$ cat src/rtl/ib_align_ctrl.sv
// Transfer controller for an 8-byte byte-alignment unit: it counts input and output
// beats and flags the first and last word on each side.
module ib_align_ctrl #(
    parameter int unsigned LEN_WIDTH = 12
) (
    input  logic                 CLK,
    input  logic                 RESET,
    input  logic                 REQ_VLD,
    output logic                 REQ_RDY,
    input  logic [2:0]           REQ_SRC_ADDR,
    input  logic [2:0]           REQ_DST_ADDR,
    input  logic [LEN_WIDTH-1:0] REQ_LEN,
    output logic [2:0]           AU_SRC_ADDR,
    output logic [2:0]           AU_DST_ADDR,
    output logic                 IN_EN,
    input  logic                 IN_SRC_RDY,
    input  logic                 IN_DST_RDY,
    output logic                 IN_SOF,
    output logic                 IN_EOF,
    output logic                 OUT_EN,
    input  logic                 OUT_SRC_RDY,
    input  logic                 OUT_DST_RDY,
    output logic                 OUT_SOF,
    output logic                 OUT_EOF,
    output logic [7:0]           OUT_EOF_BE,
    output logic                 BUSY,
    output logic                 DONE
);

    localparam int unsigned CW = LEN_WIDTH - 2;
    localparam int unsigned SW = LEN_WIDTH + 1;

    typedef enum logic [1:0] {
        S_IDLE = 2'd0,
        S_RUN  = 2'd1,
        S_DONE = 2'd2
    } state_t;

    state_t          state_q, state_d;
    logic [CW-1:0]   in_cnt, out_cnt, in_words, out_words;
    logic [SW-1:0]   eff_len, dst_end;
    logic [CW-1:0]   in_words_nx, out_words_nx;
    logic [2:0]      last_byte;
    logic [7:0]      be_nx;
    logic            accept, in_beat, out_beat;

    // Word counts are derived with one spare bit so the 2^LEN_WIDTH case cannot wrap.
    assign eff_len      = (REQ_LEN == '0) ? (SW'(1) << LEN_WIDTH) : SW'(REQ_LEN);
    assign in_words_nx  = CW'((SW'(REQ_SRC_ADDR) + eff_len + SW'(7)) >> 3);
    assign out_words_nx = CW'((SW'(REQ_DST_ADDR) + eff_len + SW'(7)) >> 3);
    assign dst_end      = SW'(REQ_DST_ADDR) + eff_len - SW'(1);
    assign last_byte    = dst_end[2:0];
    assign be_nx        = 8'hFF >> (3'd7 - last_byte);

    assign accept   = (state_q == S_IDLE) && REQ_VLD;
    assign in_beat  = IN_EN && IN_SRC_RDY && IN_DST_RDY;
    assign out_beat = OUT_EN && OUT_SRC_RDY && OUT_DST_RDY;

    always_ff @(posedge CLK or posedge RESET) begin
        if (RESET) state_q <= S_IDLE;
        else       state_q <= state_d;
    end

    always_comb begin
        state_d = state_q;
        REQ_RDY = 1'b0;
        IN_EN   = 1'b0;
        OUT_EN  = 1'b0;
        BUSY    = 1'b0;
        DONE    = 1'b0;
        case (state_q)
            S_IDLE: begin
                REQ_RDY = 1'b1;
                if (REQ_VLD) state_d = S_RUN;
            end
            S_RUN: begin
                BUSY   = 1'b1;
                IN_EN  = (in_cnt < in_words);
                OUT_EN = (out_cnt < out_words);
                // The last output word ends the transfer whatever the input side is doing.
                if (OUT_EN && OUT_SRC_RDY && OUT_DST_RDY && (out_cnt == out_words - CW'(1)))
                    state_d = S_DONE;
            end
            S_DONE: begin
                BUSY    = 1'b1;
                DONE    = 1'b1;
                state_d = S_IDLE;
            end
            default: state_d = S_IDLE;
        endcase
    end

    assign IN_SOF  = IN_EN && (in_cnt == '0);
    assign IN_EOF  = IN_EN && (in_cnt == in_words - CW'(1));
    assign OUT_SOF = OUT_EN && (out_cnt == '0);
    assign OUT_EOF = OUT_EN && (out_cnt == out_words - CW'(1));

    // Request parameters and beat counters.
    always_ff @(posedge CLK or posedge RESET) begin
        if (RESET) begin
            in_cnt      <= '0;
            out_cnt     <= '0;
            in_words    <= '0;
            out_words   <= '0;
            AU_SRC_ADDR <= '0;
            AU_DST_ADDR <= '0;
            OUT_EOF_BE  <= '0;
        end else if (accept) begin
            in_cnt      <= '0;
            out_cnt     <= '0;
            in_words    <= in_words_nx;
            out_words   <= out_words_nx;
            AU_SRC_ADDR <= REQ_SRC_ADDR;
            AU_DST_ADDR <= REQ_DST_ADDR;
            OUT_EOF_BE  <= be_nx;
        end else begin
            if (in_beat)  in_cnt  <= in_cnt + CW'(1);
            if (out_beat) out_cnt <= out_cnt + CW'(1);
        end
    end

endmodule
$ cat config.mk
export PLATFORM = ihp-sg13g2
export DESIGN_NAME = ib_align_ctrl
export DESIGN_NICKNAME = d
export VERILOG_FILES = /design/src/rtl/ib_align_ctrl.sv
export SDC_FILE = /design/constraint.sdc
export NUM_CORES = 1
export LEC_CHECK = 0
export ABC_AREA = 0
export BUFFER_PORTS_ARGS = -buffer_cell sg13g2_buf_2
export CAP_MARGIN = 10
export CORE_UTILIZATION = 35
export CTS_CLUSTER_DIAMETER = 200
export DETAILED_ROUTE_END_ITERATION = 7
export PLACE_DENSITY = 0.5
export SLEW_MARGIN = 20
export SYNTH_ARGS = -nofsm -noshare
export SYNTH_HDL_FRONTEND = slang
export SYNTH_SLANG_ARGS = --single-unit
$ cat constraint.sdc
create_clock -name CLK -period 1.75 [get_ports CLK]
set_input_delay 0.175 -clock CLK [delete_from_list [all_inputs] [get_ports CLK]]
set_output_delay 0.175 -clock CLK [all_outputs]
set_load 0.01 [all_outputs]
== Yosys cells after proc, flatten, opt, wreduce, memory -nomap -nowiden ==
Cells that the tools add are included.
Word-level totals
  register bits after elaboration: 56
  latch bits: 0
  bits of input ports: 25
  word-level logic and storage cells: 60
  bits in read-only memories: 0
  bits in writable memories: 0
  output and inout bits: 23
  memories kept: 0
Operators by class
  add/sub/neg operators: 10
  divide/modulo/power cells: 0
  eq/ne operators: 6
  multiply operators: 0
  multiplexer cells: 13
  shifts and indexed selects: 1
  bitwise operators: 0
  $lt $le $gt $ge: 2
  reduce and logical (&&, ||, !) cells: 20
Operators with widths (number)
  $mux W10: 4
  $add A13 B3 Y13 const B: 2
  $add A3 B13 Y13: 2
  $add A10 B1 Y10 const B: 2
  $eq A10 B10 Y1: 2
  $logic_not A10 Y1: 2
  $lt A10 B10 Y1: 2
  $sub A10 B1 Y10 const B: 2
  $mux W13: 1
  $logic_and A1 B1 Y1: 12
  $logic_not A12 Y1: 1
  $shr A8 B3 Y8 const A: 1
  $mux W1: 5
  $mux W2: 2
  $ne A2 B2 Y1 const B: 2
  $pmux W2 S2: 1
  $reduce_bool A2 Y1: 2
  $sub A3 B1 Y3 const B: 1
  $sub A3 B3 Y3 const A: 1
  $eq A2 B1 Y1 const B: 1
  $eq A2 B2 Y1 const B: 1
  $logic_not A2 Y1: 1
  $reduce_and A2 Y1: 1
  $reduce_or A2 Y1: 1

== Depth between registers and ports, before layout ==
Gate-level depths: netlist of run 1.
  word-level depth: 6
  mapped depth: 11
  gate-level depth less buffers: 7

== Worst setup path after synthesis of run 1 ==
No wires, ideal clock.
  path kind: reg2out
  from: register in_words[0]
  to: output IN_EOF
  path buffers: 0
  required time: 1.575 ns
  arrival time: 1.104 ns
  cell stages (with the launch flop): 8
  slack: 0.471 ns
  path through: dfrbpq_1 > nor4_2 > nand2_1 > nor4_2 > xnor2_1 > a21oi_1 > o21ai_1 > and4_1
On the way
  cells in the longest elaborated chain, start to end: 3
  elaborated cells between the ends (all ways): 5
  classes of those cells: 1 x add/sub; 1 x order compare; 1 x eq/ne; 1 x mux; 1 x reduce/logical
Ends and longest elaborated chain
  start, declared: line 40  | logic [CW-1:0] in_cnt, out_cnt, in_words, out_words;
  start signal, assigned: line 111  | in_words <= in_words_nx;
  $sub A10 B1 Y10 or $lt A10 B10 Y1 (tied branches): line 94, 78
  $eq A10 B10 Y1 or $mux W1 (tied branches): line 94, 71
  $logic_and A1 B1 Y1 *: line 94  | assign IN_EOF = IN_EN && (in_cnt == in_words - CW'(1));
  end, declared: line 19  | output logic IN_EOF,
Mark *: on every way between the ends. The rest lies on a longest branch, timed or not.

== Final worst setup path of run 1 ==
  from: register out_words[1]
  to: output OUT_EOF
On the way
  cells in the longest elaborated chain, start to end: 3
  elaborated cells between the ends (all ways): 5
  classes of those cells: 1 x add/sub; 1 x order compare; 1 x eq/ne; 1 x mux; 1 x reduce/logical
Ends and longest elaborated chain
  start, declared: line 40
  start signal, assigned: line 112  | out_words <= out_words_nx;
  $sub A10 B1 Y10 or $lt A10 B10 Y1 (tied branches): line 96, 79
  $eq A10 B10 Y1 or $mux W1 (tied branches): line 96, 71
  $logic_and A1 B1 Y1 *: line 96  | assign OUT_EOF = OUT_EN && (out_cnt == out_words - CW'(1));
  end, declared: line 24  | output logic OUT_EOF,
Marks and branches as above.

==> results of run 1 <==
[path summary, 6_finish.rpt]
check	end	slack (ps)	cells past startpoint	start
worst max-delay path	OUT_EOF	120	8	out_words[1]
worst min-delay path	state_q[0]	200	3	REQ_VLD
worst max register to register	state_q[0]	250	9	out_words[1]
worst min register to register	OUT_EOF_BE[0]	280	1	OUT_EOF_BE[0]
max in group asynchronous	out_words[1]	910	4	RESET
min in group asynchronous	state_q[0]	330	2	RESET
[cells in the mapped netlist (all sizes together)]
| cell | instances |
|---|---|
| a21oi | 40 |
| o21ai | 49 |
| or3 | 2 |
| nor2b | 25 |
| nor2 | 32 |
| nand2 | 54 |
| nand3 | 11 |
| a21o | 10 |
| dfrbpq | 56 |
| nor3 | 7 |
| mux2 | 12 |
| nand2b | 24 |
| and4 | 5 |
| inv | 26 |
| nand4 | 6 |
| a22oi | 5 |
| a221oi | 7 |
| and2 | 11 |
| xnor2 | 28 |
| nor4 | 14 |
| or4 | 1 |
| buf | 43 |
| and3 | 7 |
| nand3b | 3 |
| or2 | 4 |
| xor2 | 18 |
[stage by stage]
stage / util / setup slack, ps / area, sq um
finish: 0.383 / 122 / 7720
floorplan: - / 386 / 7290
global route: 0.383 / 8.05 / 7720
CTS: 0.381 / 13.8 / 7670
detailed placement: 0.370 / 214 / 7460
global placement: 0.370 / 203 / 7460
[kinds of logic after synthesis]
group / count (synthesis) / synth area share
AND/OR/NAND/NOR: 206 / 0.264
AO/OA/AOI/OAI: 111 / 0.156
buffers and inverters: 69 / 0.0827
flip-flops: 56 / 0.376
XOR/XNOR: 46 / 0.0916
multiplexers: 12 / 0.0299
[metal layers]
metal	vias to the layer above	share of wire	GRT usage
Metal1	1821	-	-
Metal4	0	0.014	0
Metal3	38	0.49	0.109
Metal2	1561	0.49	0.138
Metal5	-	0	0
[critical path, delay by kind of cell, from the launching register on]
family	cells	cell delay [ps]
flops	1	210
simple gates	5	720
buf+inv	2	210
compound gates	1	130
[state kept, by name, indices dropped and copies added, names as in the netlist]
signal / cells
in_cnt: 10
in_words: 10
out_cnt: 10
out_words: 10
OUT_EOF_BE: 8
AU_DST_ADDR: 3
AU_SRC_ADDR: 3
state_q: 2
[power by group through the flow]
stage          Combinational, mW  Sequential [mW]  Clock (mW)
3_3_place_gp                1.87             2.76           0
5_1_grt                     2.12             2.81       0.771
4_1_cts                     1.89             2.75       0.726
3_5_place_dp                1.88             2.77           0
2_1_floorplan               1.50             2.62           0
6_report                    1.89             2.74       0.703
[cells in the final DEF, fill, tap and decap left out]
| cell | synthesis | layout |
|---|---|---|
| or2_1 | 3 | 3 |
| buf_2 | 13 | 50 |
| and4_1 | 5 | 5 |
| nor2b_2 | 4 | 4 |
| nand4_1 | 6 | 6 |
| or4_1 | 1 | 1 |
| o21ai_1 | 49 | 49 |
| xnor2_1 | 28 | 28 |
| buf_8 | 5 | 9 |
| and3_1 | 7 | 7 |
| a22oi_1 | 5 | 5 |
| buf_1 | 19 | 31 |
| nor3_2 | 1 | 1 |
| nand2b_1 | 21 | 21 |
| a21oi_2 | 8 | 8 |
| nand3b_1 | 3 | 3 |
| nor4_1 | 10 | 10 |
| nand2_2 | 3 | 4 |
| a221oi_1 | 7 | 7 |
| dfrbpq_1 | 56 | 56 |
| nor2_2 | 1 | 1 |
| nand2b_2 | 3 | 3 |
| nand3_1 | 11 | 11 |
| nor4_2 | 4 | 4 |
| and2_1 | 11 | 11 |
| nor2b_1 | 21 | 21 |
| a21oi_1 | 32 | 32 |
| nor2_1 | 31 | 31 |
| a21o_1 | 10 | 10 |
| or2_2 | 1 | 1 |
| nor3_1 | 6 | 6 |
| inv_1 | 26 | 26 |
| or3_1 | 2 | 2 |
| nand2_1 | 51 | 50 |
| mux2_1 | 12 | 12 |
| xor2_1 | 18 | 18 |
[layout make-up]
class | instances | area share
clock buffer | 9 | 0.0275
sequential | 56 | 0.355
timing repair buffer | 81 | 0.0879
inverter | 26 | 0.0183
multi-input combinational | 375 | 0.511
[timing repair]
item / CTS / global route
setup buffers: 0 / 6
resized for setup: 0 / 1
setup endpoints to repair: 0 / 3
==> metrics, run 1 <==
status finished, final reports clean; Filler cells 1297; clock latency on the worst-skew pair 180 ps; CTS Buf Count 9; Final Hold Violating Endpoints 0; chip height 179 microns; Reg clk slew, reported paths 30 ps; Multi-input gate area 3950 sq um; pins over their fanout limit 0; initial core utilization 0.362; fin nets 574; sequential element share of the synthesized area 0.376; CP Max Fanout 6; Switch Pwr 1.67 mW; Setup TNS Final 0 ps; crit path DAT 1450 ps; Sequential Power Share 0.514; Post-Synthesis Cell Area 7290 sq um; core area 20100 sq um; Leakage 809 nW; Tap Cells 0; Net Count, Synth 525; Clk network pwr share 0.132; routed wire length per instance 26.0 microns; sequential cell area 2740 sq um; gr ovfl total 0; total vias in the final route 3420; DRT iter0 DRCs 117; total track usage 0.0612; Final Setup Violations 0; Yosys warnings 1; share of Yosys cell area claimed by the top area cell type 0.376; CP peak stage delay 300 ps; Internal 3.67 mW; Ports 48; Slew headroom 0.885; Worst-Margin Slew 289 ps; Metal4 WL post-DR 204 microns; pwr/cell area 691 nW/um^2; Clock Skew 4.99 ps; Fmax 614 MHz; Root Driver buf_8; CTS tree done; Final min period 1630 ps; CP endpoint kind output port; HP Class in -> reg; Inserted Diodes 0; Yosys cell types 37; drt drc 0; pin count of the biggest net entering global routing 9; critical-path cell list or4_1, nor4_2, a22oi_1, nor3_2, nand4_1, buf_2, nor2b_1, buf_2; Syn Area/Cell 14.6 sq um; unrepaired setup endpoints after global routing no; Clock Path Buffers 2; Worst path slowest cell or4_1; number of global-route vias before repair 3624; Metal3 wire length 6980 microns; fraction of layout cells with a size suffix above 1 0.155; Synth area leader dfrbpq_1; # H-tree levels 3; worst hold margin 203 ps; Area Growth Syn to Fin 5.95%; maximum vdd drop 8.73 mV; first-pass GRT wire length 22600 microns; Final Instance Count excl. Fillers 547; Metal2 Wirelength 7040 microns; Net Sw Frac 0.312; placed insts 532; crit share post-route 0.930; initial antenna violation count 0; Comb power frac 0.354; die area 32200 sq um; Buffers on Ports 47; die width 179 microns; maxcap violations 0; Final Slew Violations 0; drt via density 6.25; Design Power 5.34 mW; total iterations of the first detailed-routing run 4; num rows 37; CP required 1570 ps; Final ANT Viol Nets 0; cts-stage hold buffer count 0; Placer Congestion 0.530; WL final 14200 microns; Post-DP HPWL 11100 microns; FF+latch count, synth 56; Worst Path Class, Setup reg -> out; CP most frequent cell buf_2; Worst Setup Start Kind flip-flop; most area-consuming cells after synthesis dfrbpq_1, o21ai_1, xnor2_1; gate count of the mapped netlist 500; Num Clock Sinks 56
Power figures use the tool's default switching activity.
==> inputs of run 2 (changes only) <==
--- a/config.mk
+++ b/config.mk
@@ -12,6 +12,7 @@
 export CTS_CLUSTER_DIAMETER = 200
 export DETAILED_ROUTE_END_ITERATION = 7
 export PLACE_DENSITY = 0.5
+export RECOVER_POWER = 100
 export SLEW_MARGIN = 20
 export SYNTH_ARGS = -nofsm -noshare
 export SYNTH_HDL_FRONTEND = slang
==> run 2 against run 1 <==
Worst hold slack worse by 8.0 ps. Final cell count unchanged. Worst setup slack worse by 8.2 ps. Clock power about the same. Combinational power decreased by 3%. Clock skew is 0.77 ps higher. Clock-buffer cell count unchanged. Routed wire length increased by 0.39%. Critical endpoint is now IN_SOF.
==> metrics, run 2 (same netlist as run 1, synthesis figures left out) <==
Worst-Margin Slew 291 ps (was 289 ps); total iterations of the first detailed-routing run 4 (unchanged); Post-DP HPWL 11100 microns (unchanged); DRT iter0 DRCs 116 (was 117); Hold Startpoint REQ_VLD (unchanged); CTS tree done (unchanged); Final Setup Violations 0 (unchanged); unrepaired setup endpoints after global routing no (unchanged); CP endpoint kind output port (unchanged); core area 20100 sq um (unchanged); number of global-route vias before repair 3624 (unchanged); Placer Congestion 0.530 (unchanged); Clock Skew 5.76 ps (was 4.99 ps); GR Metal2 Demand/Resource 0.138 (unchanged); # H-tree levels 3 (unchanged); chip height 179 microns (unchanged); Ports 48 (unchanged); Setup TNS Final 0 ps (unchanged); Final ANT Viol Nets 0 (unchanged); crit path DAT 1460 ps (was 1450 ps); die area 32200 sq um (unchanged); Clk network pwr share 0.133 (was 0.132); fin nets 574 (unchanged); total track usage 0.0612 (unchanged); gr ovfl total 0 (unchanged); pwr/cell area 693 nW/um^2 (was 691 nW/um^2); Buffers on Ports 47 (unchanged); drt via density 6.26 (was 6.25); drt drc 0 (unchanged); CP Max Fanout 8 (was 6); CP startpoint in_cnt[6] (was out_words[1]); Internal 3.62 mW (was 3.67 mW); Sequential Power Share 0.519 (was 0.514); Inserted Diodes 0 (unchanged); Clock Path Buffers 2 (unchanged); Leakage 809 nW (about the same); pin count of the biggest net entering global routing 9 (unchanged); most frequent cells in the layout dfrbpq_1, buf_1, nand2_1 (was dfrbpq_1, nand2_1, buf_2); initial core utilization 0.362 (unchanged); pins over their fanout limit 0 (unchanged); worst flop-to-flop path startpoint out_words[0] (was out_words[1]); Comb power frac 0.348 (was 0.354); Net Sw Frac 0.315 (was 0.312); Final Slew Violations 0 (unchanged); Worst Path Class, Setup reg -> out (unchanged); Final Hold Violating Endpoints 0 (unchanged); maximum vdd drop 8.82 mV (was 8.73 mV); WL final 14300 microns (was 14200 microns); HP Class in -> reg (unchanged); Switch Pwr 1.66 mW (was 1.67 mW); placed insts 532 (unchanged); Metal3 Usage GRT 0.109 (unchanged); initial antenna violation count 0 (unchanged); CP required 1570 ps (about the same); Placement Setup Slack 214 ps (unchanged); Fmax 611 MHz (was 614 MHz); Area after DPL 7460 sq um (unchanged); CTS Buf Count 9 (unchanged); post-route cell area 7630 sq um (was 7720 sq um); Reg clk slew, reported paths 30 ps (about the same); Root Driver buf_8 (unchanged); Final min period 1640 ps (was 1630 ps); status finished, final reports clean (unchanged); Tap Cells 0 (unchanged); clock latency on the worst-skew pair 180 ps (about the same); fin worst setup slack 114 ps (was 122 ps); Num Clock Sinks 56 (unchanged); die width 179 microns (unchanged); Metal4 usage 0 (unchanged); worst hold margin 195 ps (was 203 ps); first-pass GRT wire length 22600 microns (unchanged); crit share post-route 0.935 (was 0.930); Area Growth Syn to Fin 4.71% (was 5.95%); Final Instance Count excl. Fillers 547 (unchanged); routed wire length per instance 26.1 microns (was 26.0 microns); maxcap violations 0 (unchanged); total vias in the final route 3425 (was 3420); most common cell after layout, fill and taps aside dfrbpq_1 (unchanged); fraction of layout cells with a size suffix above 1 0.0951 (was 0.155); Worst Setup Start Kind flip-flop (unchanged); busiest grt layer Metal2 (unchanged); Slew headroom 0.884 (was 0.885); num rows 37 (unchanged)
==> run 2: changes by cell type in the layout (fill, tap and decap cells not counted) <==
cell     delta
a21oi_1     +8
a21oi_2     -8
buf_1      +24
buf_2      -24
nand2_1     +1
nand2_2     -1
==> run 2: what timing repair did <==
action                                  4_1_cts  5_1_grt
setup buffers                                 0        6
endpoints found under the setup margin        0        3
gates resized for setup                       0        1
hold buffers                                  0        0
==> run 2: path summary, 6_finish.rpt <==
path,endpoint,slack (ps),cells past startpoint
max,IN_SOF,110,7
min,state_q[0],190,3
max reg2reg,out_cnt[3],250,8
min reg2reg,state_q[0],280,1
max in group asynchronous,in_words[4],860,4
min in group asynchronous,state_q[0],330,2
==> run 2: area by class of cell <==
type / count / area (sq um)
multi-input cells: 375 / 3900
clock buffers: 9 / 212
repair buffers: 81 / 635
inverters: 26 / 142
fillers: 1318 / 12500
flip-flops and latches: 56 / 2740
==> run 2: power groups by stage <==
stage                     sequential [mW]  combinational, mW  clock, mW
final                                2.74               1.84      0.704
after global placement               2.76               1.87          0
after floorplan                      2.62               1.50          0
after CTS                            2.75               1.89      0.726
after detailed placement             2.77               1.88          0
after global routing                 2.81               2.07      0.771
==> run 2: worst max-delay path, cell delays in order (launching register included) <==
cell	delay (ps)
dfrbpq_1	260
nor2b_2	190
nor4_2	70
a221oi_1	210
a22oi_1	140
nand2_2	130
and4_1	180
buf_2	90
==> run 2: metal layers <==
metal   up-vias  routed length, microns  part of all wire
Metal5        -                       0                 0
Metal4        0                     143             0.010
Metal3       31                    7030              0.49
Metal2     1573                    7110              0.50
Metal1     1821                       -                 -
==> run 2: per-stage QoR <==
step	util	power, mW
floorplan	-	4.12
global placement	0.370	4.63
detailed placement	0.370	4.65
CTS	0.381	5.37
global route	0.379	5.65
finish	0.379	5.29
